## config.mk

```make
export PLATFORM = asap7
export DESIGN_NAME = plab3_mem_cache_req_arbiter
export DESIGN_NICKNAME = d
export VERILOG_FILES = /design/src/rtl/plab3_mem_cache_req_arbiter.sv
export SDC_FILE = /design/constraint.sdc
export NUM_CORES = 1
export LEC_CHECK = 0
export BUFFER_PORTS_ARGS = -buffer_cell BUFx2_ASAP7_75t_R
export CAP_MARGIN = 15
export CORE_ASPECT_RATIO = 1.75
export CORE_MARGIN = 1
export CORE_UTILIZATION = 25
export CORNER = TC
export DETAILED_ROUTE_END_ITERATION = 7
export GPL_TIMING_DRIVEN = 0
export PLACE_DENSITY_LB_ADDON = 0.08
export REMOVE_ABC_BUFFERS = 1
export SLEW_MARGIN = 20
export SYNTH_ARGS = -nofsm -noshare
export SYNTH_HDL_FRONTEND = slang
export SYNTH_SLANG_ARGS = --single-unit
```

## constraint.sdc

```tcl
# times in ps, capacitances in fF
create_clock -name clk -period 340 [get_ports clk]
set_input_delay 51 -clock clk [delete_from_list [all_inputs] [get_ports clk]]
set_output_delay 51 -clock clk [all_outputs]
set_load 5 [all_outputs]
```

## src/rtl/plab3_mem_cache_req_arbiter.sv

```systemverilog
// ----------------------------------------------------------------------------
// plab3_mem_cache_req_arbiter
//
// Merges the core request stream and the coherence request stream onto the
// single cache request port. Coherence traffic has no back-pressure, so any
// coherence request that cannot go straight through is parked in a small FIFO
// and replayed from there with priority over the core.
//
// Optional feature: define PLAB3_MEM_CACHE_ARB_FAIRNESS_EN to compile in a
// starvation guard. After p_max_streak coherence transfers while the core is
// waiting, the next grant goes to the core. Without the macro, coherence
// priority is strict.
//
// Ports
//   clk            sole clock, rising edge
//   reset          asynchronous active-low reset
//   corereq_msg    core request message (zero-extended to p_msg_nbits)
//   corereq_val    core request valid
//   corereq_rdy    core request ready (combinational)
//   coherereq_msg  coherence request message
//   coherereq_val  coherence request valid (always accepted)
//   arbreq_msg     request message to the cache (zero when arbreq_val is low)
//   arbreq_val     request valid to the cache
//   arbreq_rdy     cache ready
//   req_sel        granted source: 0 core, 1 coherence bypass, 2 coherence buffered
//   coh_overflow   sticky: a coherence request was dropped on a full buffer
//   coh_count      coherence buffer occupancy
//
// FSM
//   state | meaning
//   ARB   | grant chosen combinationally each cycle
//   HOLD  | previous grant stalled; output held on the registered source
// ----------------------------------------------------------------------------
module plab3_mem_cache_req_arbiter #(
    parameter int p_msg_nbits  = 175,
    parameter int p_coh_depth  = 2,
    parameter int p_max_streak = 4
) (
    input  logic                          clk,
    input  logic                          reset,
    input  logic [p_msg_nbits-1:0]        corereq_msg,
    input  logic                          corereq_val,
    output logic                          corereq_rdy,
    input  logic [p_msg_nbits-1:0]        coherereq_msg,
    input  logic                          coherereq_val,
    output logic [p_msg_nbits-1:0]        arbreq_msg,
    output logic                          arbreq_val,
    input  logic                          arbreq_rdy,
    output logic [1:0]                    req_sel,
    output logic                          coh_overflow,
    output logic [$clog2(p_coh_depth):0]  coh_count
);

    localparam int PW = $clog2(p_coh_depth);
    localparam int CW = PW + 1;

    localparam logic [0:0] ARB  = 1'b0;
    localparam logic [0:0] HOLD = 1'b1;

    localparam logic [1:0] SEL_CORE = 2'd0;
    localparam logic [1:0] SEL_BYP  = 2'd1;
    localparam logic [1:0] SEL_BUF  = 2'd2;

    if (p_coh_depth < 2 || (p_coh_depth & (p_coh_depth - 1)) != 0) begin : g_bad_depth
        $error("p_coh_depth must be a power of two and at least 2");
    end
    if (p_max_streak < 1) begin : g_bad_streak
        $error("p_max_streak must be at least 1");
    end

    logic [0:0]             state;
    logic [1:0]             held_sel;
    logic [p_msg_nbits-1:0] held_msg;

    logic [p_msg_nbits-1:0] mem [p_coh_depth];
    logic [PW-1:0]          head;
    logic [PW-1:0]          tail;
    logic [CW-1:0]          count;
    logic                   overflow;

    logic                   buf_nonempty;
    logic                   buf_full;
    logic                   core_first;

    logic [1:0]             sel;
    logic                   val;
    logic [p_msg_nbits-1:0] msg;
    logic                   xfer;
    logic                   bypass_taken;
    logic                   enq;
    logic                   deq;
    logic                   enq_ok;
    logic                   drop;

    assign buf_nonempty = (count != '0);
    assign buf_full     = (count == CW'(p_coh_depth));

`ifdef PLAB3_MEM_CACHE_ARB_FAIRNESS_EN
    localparam int SW = $clog2(p_max_streak + 1);
    logic [SW-1:0] streak;

    assign core_first = corereq_val && (streak == SW'(p_max_streak));

    // Saturates at p_max_streak so the core stays favoured until it is served.
    always_ff @(posedge clk or negedge reset) begin
        if (!reset) begin
            streak <= '0;
        end else if (!corereq_val) begin
            streak <= '0;
        end else if (xfer && sel == SEL_CORE) begin
            streak <= '0;
        end else if (xfer && streak != SW'(p_max_streak)) begin
            streak <= streak + SW'(1);
        end
    end
`else
    assign core_first = 1'b0;
`endif

    // Grant selection. Reset forces the port idle so nothing leaks out while
    // the block is held in reset.
    always_comb begin
        sel = SEL_CORE;
        val = 1'b0;
        msg = '0;
        if (state == HOLD) begin
            val = 1'b1;
            sel = held_sel;
            msg = (held_sel == SEL_BUF) ? mem[head] : held_msg;
        end else if (core_first) begin
            val = 1'b1;
            sel = SEL_CORE;
            msg = corereq_msg;
        end else if (buf_nonempty) begin
            val = 1'b1;
            sel = SEL_BUF;
            msg = mem[head];
        end else if (coherereq_val) begin
            val = 1'b1;
            sel = SEL_BYP;
            msg = coherereq_msg;
        end else if (corereq_val) begin
            val = 1'b1;
            sel = SEL_CORE;
            msg = corereq_msg;
        end
        if (!reset) begin
            sel = SEL_CORE;
            val = 1'b0;
            msg = '0;
        end
    end

    assign xfer         = val && arbreq_rdy;
    assign bypass_taken = (state == ARB) && (sel == SEL_BYP) && arbreq_rdy;

    // A coherence request that does not leave through the bypass this cycle is
    // parked, including a bypass grant the cache refused.
    assign enq    = reset && coherereq_val && !bypass_taken;
    assign deq    = xfer && (sel == SEL_BUF);
    assign enq_ok = enq && (!buf_full || deq);
    assign drop   = enq && buf_full && !deq;

    assign arbreq_msg   = msg;
    assign arbreq_val   = val;
    assign req_sel      = sel;
    assign corereq_rdy  = xfer && (sel == SEL_CORE);
    assign coh_overflow = overflow;
    assign coh_count    = count;

    always_ff @(posedge clk) begin
        if (enq_ok) begin
            mem[tail] <= coherereq_msg;
        end
    end

    always_ff @(posedge clk or negedge reset) begin
        if (!reset) begin
            state    <= ARB;
            held_sel <= SEL_CORE;
            held_msg <= '0;
            head     <= '0;
            tail     <= '0;
            count    <= '0;
            overflow <= 1'b0;
        end else begin
            if (enq_ok) begin
                tail <= tail + PW'(1);
            end
            if (deq) begin
                head <= head + PW'(1);
            end
            count <= count + CW'(enq_ok) - CW'(deq);
            if (drop) begin
                overflow <= 1'b1;
            end
            case (state)
                ARB: begin
                    if (val && !arbreq_rdy) begin
                        state    <= HOLD;
                        // A refused bypass now sits at the buffer head (the
                        // buffer was empty), so it is held as a buffered grant.
                        held_sel <= (sel == SEL_BYP) ? SEL_BUF : sel;
                        held_msg <= msg;
                    end
                end
                HOLD: begin
                    if (arbreq_rdy) begin
                        state <= ARB;
                    end
                end
                default: state <= ARB;
            endcase
        end
    end

endmodule

```

## asap7_excerpts/config.mk

```make
# Excerpt of asap7/config.mk
# The design's config.mk overrides what is set with ?=.
export DONT_USE_CELLS          = *x1p*_ASAP7* *xp*_ASAP7*
export DONT_USE_CELLS          += SDF* ICG*
export IO_PLACER_H             ?= M4
export IO_PLACER_V             ?= M5
export MIN_ROUTING_LAYER       ?= M2
export MIN_CLK_ROUTING_LAYER   ?= M4
export MAX_ROUTING_LAYER       ?= M7
```

## asap7_excerpts/tech.lef

```lef
# Excerpt of asap7/lef/asap7_tech_1x_201209.lef
LAYER M1
  TYPE ROUTING ;
  DIRECTION VERTICAL ;
  PITCH 0.036 ;
  WIDTH 0.018 ;
END M1
LAYER M2
  TYPE ROUTING ;
  DIRECTION HORIZONTAL ;
  WIDTH 0.018 ;
  PITCH 0.045 0.036 ;
END M2
LAYER M3
  TYPE ROUTING ;
  DIRECTION VERTICAL ;
  PITCH 0.036 ;
  WIDTH 0.018 ;
END M3
LAYER M4
  TYPE ROUTING ;
  DIRECTION HORIZONTAL ;
  PITCH 0.048 ;
  WIDTH 0.024 ;
END M4
LAYER M5
  TYPE ROUTING ;
  DIRECTION VERTICAL ;
  PITCH 0.048 ;
  WIDTH 0.024 ;
END M5
LAYER M6
  TYPE ROUTING ;
  DIRECTION HORIZONTAL ;
  PITCH 0.064 ;
  WIDTH 0.032 ;
END M6
LAYER M7
  TYPE ROUTING ;
  DIRECTION VERTICAL ;
  PITCH 0.064 ;
  WIDTH 0.032 ;
  TYPE ROUTING ;
  DIRECTION VERTICAL ;
END M7
# Excerpt of asap7/lef/asap7sc7p5t_28_R_1x_220121a.lef
SITE asap7sc7p5t
  CLASS CORE ;
  SIZE 0.054 BY 0.270 ;
END asap7sc7p5t
```

## asap7_excerpts/setRC.tcl

```tcl
# Excerpt of asap7/setRC.tcl
# kohm/um and fF/um, for estimates until the routed wires are extracted.
set_layer_rc -layer M2 -resistance 4.62311E-02 -capacitance 1.84542E-01
set_layer_rc -layer M3 -resistance 3.63251E-02 -capacitance 1.53955E-01
set_layer_rc -layer M4 -resistance 2.03083E-02 -capacitance 1.89434E-01
set_layer_rc -layer M5 -resistance 1.93005E-02 -capacitance 1.71593E-01
set_layer_rc -layer M6 -resistance 1.18619E-02 -capacitance 1.76146E-01
set_layer_rc -layer M7 -resistance 1.25311E-02 -capacitance 1.47030E-01
set_wire_rc -signal -resistance 3.23151E-02 -capacitance 1.73323E-01
set_wire_rc -clock -resistance 5.13971E-02 -capacitance 1.44549E-01
```

## asap7_excerpts/cells.lib

```liberty
/* Excerpt of the cell library that the flow read, with its values unchanged. It holds, for a
   selection of cell families, the type with the most instances after synthesis of the first run.
   Some cells of the worst setup path after synthesis of the first run are included. Delay tables
   are given for some arcs of that path, cut to the rows and columns near its slews and loads. The
   other tables are samples, cut to their first index points. All files have the units and
   conditions of the first. Other cells, attributes and tables are omitted. */
/* asap7/lib/NLDM/asap7sc7p5t_AO_RVT_TT_nldm_211120.lib.gz */
library (asap7sc7p5t_AO_RVT_TT_nldm_211120) {
  delay_model : table_lookup;
  capacitive_load_unit (1,ff);
  leakage_power_unit : "1pW";
  time_unit : "1ps";
  voltage_unit : "1V";
  nom_temperature : 25;
  nom_voltage : 0.7;
  operating_conditions (PVT_0P7V_25C) {
    process : 1;
    temperature : 25;
    voltage : 0.7;
  }
  cell (AO32x1_ASAP7_75t_R) {
    area : 0.11664;
    leakage_power () {
      value : 118.948;
    }
    pin (Y) {
      direction : output;
      function : "(A1 * A2 * A3) + (B1 * B2)";
    }
    pin (A1) {
      direction : input;
      capacitance : 0.502399;
    }
    pin (A2) {
      direction : input;
      capacitance : 0.416872;
    }
    pin (A3) {
      direction : input;
      capacitance : 0.465327;
    }
    pin (B1) {
      direction : input;
      capacitance : 0.443051;
    }
    pin (B2) {
      direction : input;
      capacitance : 0.401133;
    }
  }
}
/* asap7/lib/NLDM/asap7sc7p5t_INVBUF_RVT_TT_nldm_220122.lib.gz */
library (asap7sc7p5t_INVBUF_RVT_TT_nldm_211120) {
  lu_table_template (delay_template_7x7_x1) {
    variable_1 : input_net_transition;
    variable_2 : total_output_net_capacitance;
  }
  cell (BUFx4f_ASAP7_75t_R) {
    area : 0.11664;
    pin (Y) {
      direction : output;
      function : "A";
      timing () {
        related_pin : "A";
        timing_sense : positive_unate;
        timing_type : combinational;
        cell_rise (delay_template_7x7_x1) {
          index_1 ("20, 40");
          index_2 ("2.88, 5.76, 11.52");
          values ( \
            "21.4466, 24.7324, 30.7449", \
            "26.5543, 29.9432, 36.0322" \
          );
        }
      }
    }
    pin (A) {
      direction : input;
      capacitance : 1.00419;
    }
  }
  cell (INVx1_ASAP7_75t_R) {
    area : 0.04374;
    leakage_power () {
      value : 51.1588;
    }
    pin (Y) {
      direction : output;
      function : "!A";
    }
    pin (A) {
      direction : input;
      capacitance : 0.619928;
    }
  }
}
/* asap7/lib/NLDM/asap7sc7p5t_OA_RVT_TT_nldm_211120.lib.gz */
library (asap7sc7p5t_OA_RVT_TT_nldm_211120) {
  lu_table_template (delay_template_7x7_x1) {
    variable_1 : input_net_transition;
    variable_2 : total_output_net_capacitance;
  }
  cell (OA21x2_ASAP7_75t_R) {
    area : 0.10206;
    leakage_power () {
      value : 177.822;
    }
    pin (Y) {
      direction : output;
      function : "(A1 * B) + (A2 * B)";
      timing () {
        related_pin : "A1";
        timing_sense : positive_unate;
        timing_type : combinational;
        cell_rise (delay_template_7x7_x1) {
          index_1 ("5, 10, 20");
          index_2 ("1.44, 2.88, 5.76");
          values ( \
            "21.0349, 24.7127, 31.0961", \
            "22.5516, 26.2269, 32.6024", \
            "25.8528, 29.4723, 35.859" \
          );
        }
      }
    }
    pin (A1) {
      direction : input;
      capacitance : 0.554684;
    }
    pin (A2) {
      direction : input;
      capacitance : 0.584891;
    }
    pin (B) {
      direction : input;
      capacitance : 0.572654;
    }
  }
}
/* asap7/lib/NLDM/asap7sc7p5t_SEQ_RVT_TT_nldm_220123.lib */
library (asap7sc7p5t_SEQ_RVT_TT_nldm_220123) {
  lu_table_template (delay_template_7x7) {
    variable_1 : input_net_transition;
    variable_2 : total_output_net_capacitance;
  }
  power_lut_template (passive_power_template_7x1) {
    variable_1 : input_transition_time;
  }
  cell (DFFASRHQNx1_ASAP7_75t_R) {
    area : 0.37908;
    pin (QN) {
      direction : output;
      function : "IQN";
      timing () {
        related_pin : "CLK";
        timing_sense : non_unate;
        timing_type : rising_edge;
        cell_rise (delay_template_7x7) {
          index_1 ("5, 10, 20");
          index_2 ("0.72, 1.44");
          values ( \
            "51.286, 56.4726", \
            "53.0107, 58.1956", \
            "56.3661, 61.5683" \
          );
        }
      }
    }
    pin (CLK) {
      direction : input;
      capacitance : 0.462899;
    }
    pin (D) {
      direction : input;
      capacitance : 0.561679;
    }
    pin (RESETN) {
      direction : input;
      capacitance : 0.73979;
    }
    pin (SETN) {
      direction : input;
      capacitance : 1.07945;
    }
    ff (IQN,IQNN) {
      clear : "!SETN";
      clocked_on : "CLK";
      next_state : "!D";
      preset : "!RESETN";
    }
  }
  cell (DFFHQNx1_ASAP7_75t_R) {
    area : 0.2916;
    leakage_power () {
      value : 229.737;
    }
    pin (QN) {
      direction : output;
      function : "IQN";
    }
    pin (CLK) {
      direction : input;
      capacitance : 0.474736;
      internal_power () {
        when : "(!D * !QN)";
        fall_power (passive_power_template_7x1) {
          index_1 ("5, 10");
          values ( \
            "0.573837, 0.570405" \
          );
        }
      }
    }
    pin (D) {
      direction : input;
      capacitance : 0.558822;
    }
    ff (IQN,IQNN) {
      clocked_on : "CLK";
      next_state : "!D";
    }
  }
}
/* asap7/lib/NLDM/asap7sc7p5t_SIMPLE_RVT_TT_nldm_211120.lib.gz */
library (asap7sc7p5t_SIMPLE_RVT_TT_nldm_211120) {
  lu_table_template (delay_template_7x7_x1) {
    variable_1 : input_net_transition;
    variable_2 : total_output_net_capacitance;
  }
  power_lut_template (power_template_7x7_x1) {
    variable_1 : input_transition_time;
    variable_2 : total_output_net_capacitance;
  }
  cell (AND3x1_ASAP7_75t_R) {
    area : 0.08748;
    pin (Y) {
      direction : output;
      function : "(A * B * C)";
      timing () {
        related_pin : "C";
        timing_sense : positive_unate;
        timing_type : combinational;
        cell_rise (delay_template_7x7_x1) {
          index_1 ("10, 20, 40");
          index_2 ("1.44, 2.88, 5.76");
          values ( \
            "28.0267, 34.4878, 46.3021", \
            "29.7683, 36.2138, 48.0218", \
            "32.7618, 39.3041, 51.1692" \
          );
        }
      }
    }
    pin (A) {
      direction : input;
      capacitance : 0.589755;
    }
    pin (B) {
      direction : input;
      capacitance : 0.553015;
    }
    pin (C) {
      direction : input;
      capacitance : 0.55229;
    }
  }
  cell (NAND2x1_ASAP7_75t_R) {
    area : 0.08748;
    leakage_power () {
      value : 91.2355;
    }
    pin (Y) {
      direction : output;
      function : "(!A) + (!B)";
      internal_power () {
        related_pin : "B";
        rise_power (power_template_7x7_x1) {
          index_1 ("5, 10, 20");
          index_2 ("0.72, 1.44");
          values ( \
            "0.193895, 0.201608", \
            "0.186267, 0.19231", \
            "0.178721, 0.183319" \
          );
        }
      }
    }
    pin (A) {
      direction : input;
      capacitance : 0.990183;
    }
    pin (B) {
      direction : input;
      capacitance : 0.990331;
    }
  }
}
```

# Word level (Yosys, flattened, before mapping)
# Memory sizes are Yosys's and may differ from the RTL's.
# Cells that the tools add are included.
[word_totals] in_bits=355 mem_count=1 wordCells=57 output_inout_bits=182 ram_bits=350 register_bits=183
[mem_list] name="mem" words=2 word_bits=175 read_ports=1 rd_clocked_by_memory_dff=0 write_ports=1 line_no="75" rtl="logic [p_msg_nbits-1:0] mem [p_coh_depth];"
[op_classes] mux=21 eq_ne=4 add_sub_neg=4 bitwise_logic=1 n_reduce_logical=19
[ops] cell="$mux 175" count=6
[ops] cell="$logic_and 1x1->1" count=11
[ops] cell="$mux 1" count=10
[ops] cell="$mux 2" count=4
[ops] cell="$eq 2x2->1 const B" count=3
[ops] cell="$logic_not 1->1" count=4
[ops] cell="$add 1x1->1 const B" count=2
[ops] cell="$add 2x1->2" count=1
[ops] cell="$eq 2x1->1 const B" count=1
[ops] cell="$logic_not 2->1" count=1
[ops] cell="$pmux 1 s2" count=1
[ops] cell="$reduce_and 2->1" count=1
[ops] cell="$reduce_bool 2->1" count=1
[ops] cell="$sub 2x1->2" count=1
[ops] cell="$logic_or 1x1->1" count=1
[ops] cell="$not 1->1" count=1

# Longest topological paths before layout
# Gate-level depths: netlist of the first run.
[logic_depth] depth_word=12 ltp_mapped=9 depth_no_buf=5

# Worst setup path before layout of the first run
# Ideal clock, no wire load.
[synth_path] path_kind="reg2out" from="register count[0], in the netlist coh_count[0]" to="output arbreq_msg[100]" slack_ps=10.5 stages_incl_launch_ff=8 required_ps=289.0 arrival_time_ps=278.5 n_path_buf=3 path_cell_list="DFFASRHQNx1 BUFx4f AND3x1 AND3x1 BUFx2 BUFx2 AO32x1 OA21x2"
[synth_via] elab_chain_len=4
[synth_rtl] item="start, declared" line_no="78" rtl="logic [CW-1:0] count;"
[synth_rtl] item="start signal, assigned" line_no="193" rtl="count <= count + CW'(enq_ok) - CW'(deq);"
[synth_rtl] item="$reduce_bool 2->1" line_no="95" rtl="assign buf_nonempty = (count != '0);"
[synth_rtl] item="$mux 175" line_no="134" rtl="end else if (buf_nonempty) begin"
[synth_rtl] item="$mux 175" line_no="126" rtl="if (state == HOLD) begin"
[synth_rtl] item="$mux 175" line_no="147" rtl="if (!reset) begin"
[synth_rtl] item="end, declared" line_no="46" rtl="output logic [p_msg_nbits-1:0] arbreq_msg,"
# Every way passes these cells.

# Worst setup path in the final report of the first run
[layout_path] from="input coherereq_val" to="output arbreq_msg[150]"
[layout_via] elab_chain_len=4
[layout_rtl] item="start, declared" line_no="45" rtl="input logic coherereq_val,"
[layout_rtl] item="$mux 175" line_no="138" rtl="end else if (coherereq_val) begin"
[layout_rtl] item="$mux 175" line_no="134"
[layout_rtl] item="$mux 175" line_no="126"
[layout_rtl] item="$mux 175" line_no="147"
# Every way passes these cells.

# Cells and area after synthesis of the first run, for the excerpt's cell types
[synth_cells_by_type] cell="INVx1" count=537 total_area_um2=23.488
[synth_cells_by_type] cell="NAND2x1" count=515 total_area_um2=45.052
[synth_cells_by_type] cell="OA21x2" count=356 total_area_um2=36.333
[synth_cells_by_type] cell="DFFHQNx1" count=350 total_area_um2=102.060
[synth_cells_by_type] cell="AO32x1" count=345 total_area_um2=40.241
[synth_cells_by_type] cell="DFFASRHQNx1" count=183 total_area_um2=69.372
[synth_cells_by_type] cell="AND3x1" count=178 total_area_um2=15.571
[synth_cells_by_type] cell="BUFx4f" count=8 total_area_um2=0.933
[synth_cells_by_type] cell="types not in the excerpt (24)" count=887 total_area_um2=98.517
[synth_cells_by_type] cell="all cells" count=3359 total_area_um2=431.568

# Slew, load and delay along the worst setup path after synthesis of the first run
# Ideal clock, no wire load.
[synth_path_start] path_kind="reg2out" launch_clk_at_ps=0.0
[synth_arcs] cell="DFFASRHQNx1" arc="CLK->QN" edge_in_out="rise->rise" input_slew_ps=0.0 load_cap_fF=1.00 cell_delay_ps=51.6
[synth_arcs] cell="BUFx4f" arc="A->Y" edge_in_out="rise->rise" input_slew_ps=21.9 load_cap_fF=8.26 cell_delay_ps=27.9
[synth_arcs] cell="AND3x1" arc="B->Y" edge_in_out="rise->rise" input_slew_ps=22.2 load_cap_fF=3.25 cell_delay_ps=38.5
[synth_arcs] cell="AND3x1" arc="C->Y" edge_in_out="rise->rise" input_slew_ps=34.0 load_cap_fF=1.60 cell_delay_ps=32.6
[synth_arcs] cell="BUFx2" arc="A->Y" edge_in_out="rise->rise" input_slew_ps=20.5 load_cap_fF=5.34 cell_delay_ps=30.8
[synth_arcs] cell="BUFx2" arc="A->Y" edge_in_out="rise->rise" input_slew_ps=27.2 load_cap_fF=4.43 cell_delay_ps=30.8
[synth_arcs] cell="AO32x1" arc="B1->Y" edge_in_out="rise->rise" input_slew_ps=23.5 load_cap_fF=1.41 cell_delay_ps=32.3
[synth_arcs] cell="OA21x2" arc="A1->Y" edge_in_out="rise->rise" input_slew_ps=19.7 load_cap_fF=5.00 cell_delay_ps=34.1
[synth_capture] arrival_time_ps=278.5 required_ps=289.0 slack_ps=10.5

==> flow_summary_export.csv, run 1 <==
group,metric,value,unit
outcome,status,"complete, but fails checks",
outcome,violations,"setup timing",
timing,hold_violations,0,
layout,final_cell_mix,"BUFx2 (844), INVx1 (535), NAND2x1 (449)",
global_routing,grt.total_usage,0.09629,
logic_synthesis,yosysUniqueCellTypes,32,
clocking,cts_tree,"built",
timing,setup_tns,-56529,ps
logic_synthesis,syn_area,431.6,um^2
layout,drive_above_1_share,0.4887,
timing,period_share,1.448,
global_routing,grt_max_degree,76,
job,max_cap_viol_count,0,
setup_path,reg2reg_to,"held_msg[128]$_DFFE_PN0P_",
layout,layout.nets,5328,
route,viasPerCell,7.285,
timing,setup_violations,699,
layout,diodes,0,
logic_synthesis,synth_warnings,1,
setup_path,crit_type,"in2out",
timing,slew-limit-headroom,0.3253,
setup_path,timing.rr.start,"state$_DFF_PN0_",
clocking,cts.sinks,533,
route,drc,0,
clocking,numCtsBuffers,30,
setup_path,slowest_delay,46,ps
logic_synthesis,yosysTopAreaCell,"DFFHQNx1",
logic_synthesis,netlist.area_leader.share,0.2365,
die,start_util,0.2510,
timing,slew_viol_final,0,
setup_path,endpoint,"arbreq_msg[150]",
route,wirelength,17560,um
setup_path,rr_worst_depth,15,
setup_path,r2r_slack,-106,ps
route,wl_per_cell,3.189,um
setup_path,slowest_stage,"BUFx24",
route,first_pass_iters,4,
setup_path,worstPathArrival,441,ps
die,dieArea,1903,um^2
die,rows,203,
clocking,cts_buffer_depth,3,
setup_path,start_kind,"primary input",
timing,layout_setup_ws,-152.4,ps
setup_path,end_kind,"primary output",
power_and_ir_drop,powerDensity,21540,nW/um^2
place,pre_cts_slack,-319.9,ps
global_routing,grt-ovfl-total,0,
die,core_area,1720,um^2
setup_path,path_cells,"BUFx6f, BUFx24, BUFx16f, INVx2, AND3x4, BUFx6f, BUFx12f, BUFx12f, BUFx6f, AO32x1, OA21x2, BUFx3",
place,dp_hpwl,10220,um
clocking,htreeDepth,1,
setup_path,crit_required,289,ps
route,drtIter0Drc,659,
global_routing,grt_pass1_vias,35190,
setup_path,cp_max_fo,48,
route,vias,40100,
power_and_ir_drop,ir_drop,6.799,mV
logic_synthesis,ys_seq_area_frac,0.3972,
route,antenna_left,0,
die,die_w,33.41,um
layout,final_common_cell,"BUFx2",
hold_path,hold_class,"in2reg",
timing,fin_crit,492.4,ps
layout,areaGrowthSynthToFinish,50.63,%
logic_synthesis,ys_ff_latch,533,
die,die_h,56.96,um
timing,tightest_slew,215.9,ps
setup_path,crit_top_cell,"BUFx6f",
power_and_ir_drop,leakage,652.5,nW
place,numPortBuffers,536,
clocking,clk_latency,99,ps
setup_path,cp-startpoint,"coherereq_val",
logic_synthesis,syn_area_per_cell,0.1285,um^2
place,gp_congestion,0.5198,
timing,finalClockSkew,12.22,ps
logic_synthesis,postSynthCellCount,3359,
global_routing,grt_pass1_wl,22430,um
logic_synthesis,synth_area_leaders,"DFFHQNx1 (24%), DFFASRHQNx1 (16%), NAND2x1 (10%)",
clocking,clkTransAtPathRegs,17,ps
timing,max_freq,2031,MHz
timing,rsz0062_at_grt,"yes",
clocking,cts_root_buf,"BUFx16f",
hold_path,hold_depth,4,
die,ios,537,
[where the power goes]
part           leakage (nW)  switching, mW  total (mW)  internal (mW)
registers               114          0.687        4.15           3.46
logic                   513           3.64        8.09           4.45
clock network          25.7          0.729        1.76           1.03
total                   653           5.06        14.0           8.95
[area by class of cell]
class	instances	area [um^2]
inverters	537	23.78
clock buffers	51	15.94
well taps	508	14.81
flip-flops and latches	533	171.4
tie cells	183	8.004
repair buffers	1710	198.8
multi-input cells	1978	216.9
fillers	8634	1070
clock inverters	5	0.4082
[routing by layer]
metal | wire [um] | vias to the layer above | GRT usage
M7 | 0 | - | 0
M6 | 0 | 0 | 0
M5 | 302 | 0 | 0.01250
M4 | 1327 | 261 | 0.02313
M3 | 8906 | 2080 | 0.2062
M2 | 7022 | 23160 | 0.2236
M1 | - | 14600 | -
[cell usage after synthesis]
cell,n
AND2x2,12
AND3x1,178
AND4x1,1
AO21x1,133
AO21x2,54
AO221x1,3
AO22x1,3
AO32x1,345
AOI21x1,3
BUFx2,239
BUFx3,61
BUFx4,1
BUFx4f,8
BUFx6f,2
DFFASRHQNx1,183
DFFHQNx1,350
INVx1,537
NAND2x1,515
NAND2x2,1
NAND3x2,1
NOR2x1,10
NOR2x2,2
OA211x2,2
OA21x2,356
OA31x2,170
OAI21x1,2
OR2x2,1
OR2x6,1
OR3x1,180
OR4x1,1
TIEHIx1,1
XNOR2x2,3
[worst max-delay path, delay by kind of cell]
kind | cells | cell delay (ps)
AO/OA/AOI/OAI | 2 | 55
buffers and inverters | 9 | 241
AND/OR/NAND/NOR | 1 | 36
[cell families (layout without fill, tap and decap cells)]
group                  Yosys count  count (layout)  share of synthesized area
AO/OA/AOI/OAI                 1071            1071                     0.3071
AND/OR/NAND/NOR                903             904                     0.1842
buffers and inverters          848            2303                     0.1102
flip-flops                     533             533                     0.3972
XOR/XNOR                         3               3                   0.001115
other                            1             183                  0.0001014
[stage by stage]
| stage | util | hold WS [ps] | total power [mW] | area, um^2 | std cells |
|---|---|---|---|---|---|
| global placement | 0.2729 | 64.74 | 8.276 | 469.3 | 4274 |
| CTS | 0.3453 | 0.1349 | 13.15 | 593.7 | 5140 |
| global route | 0.3780 | 4.242 | 14.47 | 650.1 | 5505 |
| detailed placement | 0.2958 | 63.74 | 10.42 | 508.7 | 4447 |
| finish | 0.3780 | 14.04 | 14.00 | 650.1 | 5505 |
| floorplan | - | 29.84 | 8.107 | 415.4 | 3230 |
[registers in the layout, summed over array words and instances (netlist names)]
register      cells
mem             350
coh_overflow      1
coh_count         2
state             1
held_msg        175
head              1
tail              1
held_sel          2
[worst min path at each step]
stage                           from                   endpoint  slack (ps)
2_1_floorplan                  reset     coh_count[0]$_DFF_PN0_          30
3_3_place_gp   mem[0][143]$_DFFE_PP_      mem[0][143]$_DFFE_PP_          65
3_5_place_dp                   reset  held_msg[118]$_DFFE_PN0P_          64
4_1_cts           coherereq_msg[150]      mem[1][150]$_DFFE_PP_         0.1
5_1_grt            coherereq_msg[67]       mem[0][67]$_DFFE_PP_           4
6_report          coherereq_msg[108]      mem[0][108]$_DFFE_PP_          14
[timing repair]
item                                   in CTS  in global routing
setup buffers                             173                285
setup endpoints to repair                 704                711
endpoints found under the hold margin     532                  0
pin swaps                                 190                268
hold buffers                              437                  0
cloned                                     27                 86
gates resized for setup                   477                354
(Power assumes the default switching activity.)
==> run 2, diff against run 1 <==
--- a/config.mk
+++ b/config.mk
@@ -15,6 +15,7 @@
 export GPL_TIMING_DRIVEN = 0
 export PLACE_DENSITY_LB_ADDON = 0.08
 export REMOVE_ABC_BUFFERS = 1
+export SKIP_LAST_GASP = 1
 export SLEW_MARGIN = 20
 export SYNTH_ARGS = -nofsm -noshare
 export SYNTH_HDL_FRONTEND = slang
==> run 2 against run 1 <==
Against the previous run: the flow still finishes with violations (setup timing); final cell count down 6.3%; combinational power is 11% lower; clock-buffer cell count stayed put; first-iteration DRC count shrank 8.3%; critical path type unchanged; largest power group unchanged.
==> flow_summary_export.csv, run 2 (synthesis results as in run 1) <==
group,metric,value,unit
die,dieArea,1903,um^2
setup_path,r2r_slack,-142,ps
setup_path,rr_worst_depth,13,
hold_path,hold_class,"in2async",
timing,hold_violations,0,
route,wirelength,15970,um
power_and_ir_drop,finalPower,13.03,mW
clocking,htreeDepth,1,
route,antenna_left,0,
place,pre_cts_slack,-319.9,ps
route,vias,37820,
clocking,numCtsBuffers,30,
timing,period_share,1.478,
power_and_ir_drop,p_clk_frac,0.135,
power_and_ir_drop,powerDensity,21910,nW/um^2
power_and_ir_drop,switching_share,0.3657,
layout,layout.nets,4982,
route,m4_length,1275,um
timing,tightest_slew,203.5,ps
die,core_area,1720,um^2
timing,fin_crit,502.4,ps
route,wl_m2,6461,um
clocking,cts_buffer_depth,3,
timing,rsz0062_at_grt,"yes",
global_routing,grt.total_usage,0.09594,
layout,finish.utilization,0.3458,
route,drtIter0Drc,604,
global_routing,grt_pass1_wl,22370,um
timing,slew-limit-headroom,0.3639,
layout,diodes,0,
place,dpl-instance-area,508.7,um^2
power_and_ir_drop,ir_drop,6.691,mV
layout,reg_top3,"mem: 350 flops, held_msg: 175 flops",
die,ios,537,
route,dr_wl_m3,7944,um
outcome,status,"complete, but fails checks",
layout,areaGrowthSynthToFinish,37.79,%
place,dp_hpwl,10220,um
clocking,cts_tree,"built",
timing,max_freq,1991,MHz
power_and_ir_drop,power_frac_comb,0.550,
power_and_ir_drop,cell_internal_pwr,8.262,mW
layout,final_common_cell,"BUFx2",
clocking,cts.sinks,533,
global_routing,grt_max_degree,76,
die,start_util,0.2510,
clocking,clkTransAtPathRegs,17,ps
setup_path,end_kind,"primary output",
route,viasPerCell,7.330,
layout,fin_area,594.7,um^2
place,gp_congestion,0.5198,
setup_path,worstPathArrival,451,ps
route,wl_per_cell,3.096,um
setup_path,cp_max_fo,48,
clocking,clk_latency,99,ps
layout,final_cell_mix,"BUFx2 (860), INVx1 (535), NAND2x1 (515)",
outcome,violations,"setup timing",
timing,slew_viol_final,0,
timing,finalClockSkew,12.12,ps
setup_path,reg2reg_to,"held_msg[43]$_DFFE_PN0P_",
global_routing,grt-ovfl-total,0,
clocking,cts_root_buf,"BUFx16f",
route,drc,0,
die,die_h,56.96,um
timing,layout_setup_ws,-162.4,ps
power_and_ir_drop,leakage,542.3,nW
setup_path,start_kind,"primary input",
job,max_cap_viol_count,0,
global_routing,grt_pass1_vias,35200,
power_and_ir_drop,p_sw,4.764,mW
place,numPortBuffers,536,
setup_path,crit_type,"in2out",
layout,largest_reg_flops,350,
route,first_pass_iters,4,
setup_path,crit_required,289,ps
power_and_ir_drop,pwr-share-seq,0.315,
layout,largest_register,"mem",
die,die_w,33.41,um
layout,drive_above_1_share,0.4363,
setup_path,timing.rr.start,"state$_DFF_PN0_",
timing,setup_violations,692,
die,rows,203,
-- run 2: cell count changes in the layout (fill, tap and decap cells not counted), sizes merged --
cell,delta
BUF,-345
OR2,-1
-- run 2: power groups by stage --
stage	clock (mW)	sequential, mW	combinational [mW]
after global placement	0	4.12	4.16
after detailed placement	0	4.18	6.24
final	1.75	4.10	7.17
after floorplan	0	4.15	3.95
after CTS	1.79	4.11	7.20
after global routing	1.85	4.16	7.50
-- run 2: metal layers --
metal  track usage  share of wire
M5         0.01246          0.018
M6               0              0
M2          0.2231           0.40
M7               0              0
M4         0.02307          0.080
M3          0.2052           0.50
-- run 2: cell type report --
type	instances	area [um^2]
Fill cell	8496	1125
Sequential cell	533	171.4
Tie cell	183	8.004
Multi-Input combinational cell	1977	212.9
Inverter	537	23.78
Timing Repair Buffer	1365	147.4
Tap cell	508	14.81
Clock inverter	5	0.4082
Clock buffer	51	15.94
-- run 2: what timing repair did --
action / in CTS / in global routing
pin swaps: 164 / 11
gates cloned: 27 / 5
endpoints found under the setup margin: 704 / 708
hold buffers: 437 / 0
endpoints found under the hold margin: 504 / 0
resized for setup: 426 / 4
setup buffers: 173 / 14
-- run 2: how the worst max path moves through the flow --
| stage | from | to | cells past startpoint |
|---|---|---|---|
| after floorplan | head$_DFFE_PN0P_ | arbreq_msg[100] | 4 |
| after global routing | state$_DFF_PN0_ | arbreq_msg[22] | 9 |
| after detailed placement | reset | mem[0][90]$_DFFE_PP_ | 12 |
| after CTS | state$_DFF_PN0_ | arbreq_msg[12] | 10 |
| final | coherereq_val | arbreq_msg[155] | 12 |
| after global placement | head$_DFFE_PN0P_ | arbreq_msg[171] | 5 |
-- run 2: per-stage QoR --
stage,setup TNS [ps],hold WS [ps],cells
after floorplan,-1050880,29.84,3230
after global placement,-2217060,64.74,4274
after detailed placement,-147768,63.74,4447
after CTS,-69307,0.1132,5140
after global routing,-73884,4.242,5159
final,-67668,11.11,5159
-- run 2: critical path, cell delays in order --
cell	delay, ps
BUFx6f	26
BUFx24	46
BUFx16f	47
INVx2	18
AND3x4	36
BUFx6f	22
BUFx12f	18
BUFx12f	19
BUFx12f	21
AO32x1	33
OA21x2	26
BUFx6f	19
==> run 3, diff against run 2 <==
--- a/config.mk
+++ b/config.mk
@@ -13,7 +13,7 @@
 export CORNER = TC
 export DETAILED_ROUTE_END_ITERATION = 7
 export GPL_TIMING_DRIVEN = 0
-export PLACE_DENSITY_LB_ADDON = 0.08
+export PLACE_DENSITY_LB_ADDON = 0.05
 export REMOVE_ABC_BUFFERS = 1
 export SKIP_LAST_GASP = 1
 export SLEW_MARGIN = 20
==> constraint.sdc (replaced) <==
# times in ps, capacitances in fF
create_clock -name clk -period 600 [get_ports clk]
set_input_delay 90 -clock clk [delete_from_list [all_inputs] [get_ports clk]]
set_output_delay 90 -clock clk [all_outputs]
set_load 5 [all_outputs]
==> run 3 against run 2 <==
Against the previous run: the run now ends clean; core utilization is 3.6 points lower; combinational power is 50% lower; clock power is 39% lower; clock-buffer cell count is 2 higher; die area stayed put; sequential share of layout area is 3.4 points higher; hold slack better by 25 ps; sequential cell count stayed put; clock skew is 3.3 ps lower; power is 46% lower; sequential power is 43% lower; first-iteration DRC count is 0.66% higher.
==> flow_summary_export.csv, run 3 (synthesis results as in run 1) <==
group,metric,value,unit
layout,multi_input_area,214.0,um^2
place,gp_congestion,0.5208,
setup_path,cp_max_fo,53,
timing,slew-limit-headroom,0.1683,
clocking,cts_root_buf,"BUFx16f",
route,wirelength,15250,um
global_routing,grt_pass1_vias,31940,
place,numPortBuffers,536,
timing,setup_violations,0,
timing,period_share,0.9864,
layout,largest_register,"mem",
timing,layout_setup_ws,8.138,ps
place,placed_cells,4454,
timing,fin_crit,591.9,ps
global_routing,grt_max_degree,66,
route,drc,0,
route,vias,34910,
setup_path,end_kind,"primary output",
die,die_h,56.96,um
place,dp_hpwl,10500,um
timing,max_freq,1690,MHz
route,wl_per_cell,3.360,um
die,dieArea,1903,um^2
route,m4_length,1189,um
route,wl_m2,6536,um
job,max_cap_viol_count,0,
power_and_ir_drop,ir_drop,4.098,mV
hold_path,hold_class,"in2async",
die,start_util,0.2510,
global_routing,grt_pass1_wl,21290,um
layout,final_common_cell,"BUFx2",
timing,tightest_slew,266.1,ps
global_routing,grt.total_usage,0.09227,
layout,largest_reg_flops,350,
timing,finalClockSkew,8.798,ps
layout,layout.nets,4359,
layout,final_cells,4537,
outcome,status,"finished clean",
route,dr_wl_m3,7171,um
clocking,clk_latency,87,ps
setup_path,start_kind,"flip-flop",
layout,diodes,0,
layout,nFillCells,8209,
route,antenna_left,0,
place,pre_cts_slack,-193.5,ps
power_and_ir_drop,finalPower,6.972,mW
setup_path,crit_required,510,ps
layout,final_cell_mix,"BUFx2 (544), INVx1 (536), NAND2x1 (495)",
clocking,htreeDepth,2,
layout,regArea,171.4,um^2
route,viasPerCell,7.693,
power_and_ir_drop,leakage,447.8,nW
clocking,cts_tree,"built",
clocking,cts_buffer_depth,3,
die,core_area,1720,um^2
setup_path,crit_type,"reg2out",
clocking,clkTransAtPathRegs,17,ps
die,rows,203,
route,drtIter0Drc,608,
layout,areaGrowthSynthToFinish,23.32,%
global_routing,grt-ovfl-total,0,
route,first_pass_iters,4,
setup_path,worstPathArrival,502,ps
timing,slew_viol_final,0,
clocking,numCtsBuffers,34,
die,die_w,33.41,um
die,ios,537,
timing,hold_violations,0,
timing,whs,36.10,ps
power_and_ir_drop,powerDensity,13100,nW/um^2
clocking,cts.sinks,533,
layout,reg_top3,"mem: 350 flops, held_msg: 175 flops",
layout,drive_above_1_share,0.3539,
run 3: area by class of cell:
cell class / instances / area share
clock inverters: 8 / 0.002329
tie cells: 183 / 0.01504
inverters: 537 / 0.04446
flip-flops and latches: 533 / 0.3221
repair inverters: 1 / 0.0002192
well taps: 508 / 0.02783
multi-input cells: 1978 / 0.4020
clock buffers: 53 / 0.03233
repair buffers: 736 / 0.1536
run 3: final timing paths:
path	start	end	slack, ps	cells after the start
worst min register to register	mem[0][173]$_DFFE_PP_	mem[0][173]$_DFFE_PP_	65	2
worst max-delay path	head$_DFFE_PN0P_	arbreq_msg[49]	8	8
min in group clk	coherereq_msg[143]	mem[0][143]$_DFFE_PP_	37	3
max in group asynchronous	reset	held_msg[125]$_DFFE_PN0P_	347	4
worst max register to register	coh_count[0]$_DFF_PN0_	mem[1][69]$_DFFE_PP_	77	13
worst min-delay path	reset	held_msg[49]$_DFFE_PN0P_	36	2
run 3: repair_timing:
action                     in CTS  in global routing
setup endpoints to repair     295                184
gates resized for setup         8                 26
setup buffers                   9                  7
cloned                          4                  4
hold buffers                    2                  0
hold endpoints to repair       14                  0
pin swaps                       3                 12
run 3: metrics by stage:
step | util | setup TNS (ps) | instance area, um^2
after global routing | 0.3095 | -399.2 | 532.2
after CTS | 0.3083 | 0 | 530.1
after floorplan | - | -873702 | 415.4
after global placement | 0.2729 | -2062880 | 469.3
final | 0.3095 | 0 | 532.2
after detailed placement | 0.2964 | -27621 | 509.8
run 3: where the power goes:
group / switching [mW] / leakage [nW] / internal, mW
combinational: 1.83 / 305 / 1.74
clock: 0.428 / 28.4 / 0.641
sequential: 0.369 / 114 / 1.96
total: 2.62 / 448 / 4.35
run 3: critical path, cell delays in order (launching register included):
cell and delay (ps):
DFFASRHQNx1 63, BUFx6f 36, INVx13 16, BUFx24 30
BUFx24 30, NAND2x1 48, AO32x1 37, OA21x2 24
BUFx2 27
run 3: routing by layer:
metal / part of all wire / GRT usage
M2: 0.43 / 0.2205
M6: 0 / 0
M3: 0.47 / 0.1869
M5: 0.023 / 0.01495
M4: 0.078 / 0.02655
M7: 0 / 0
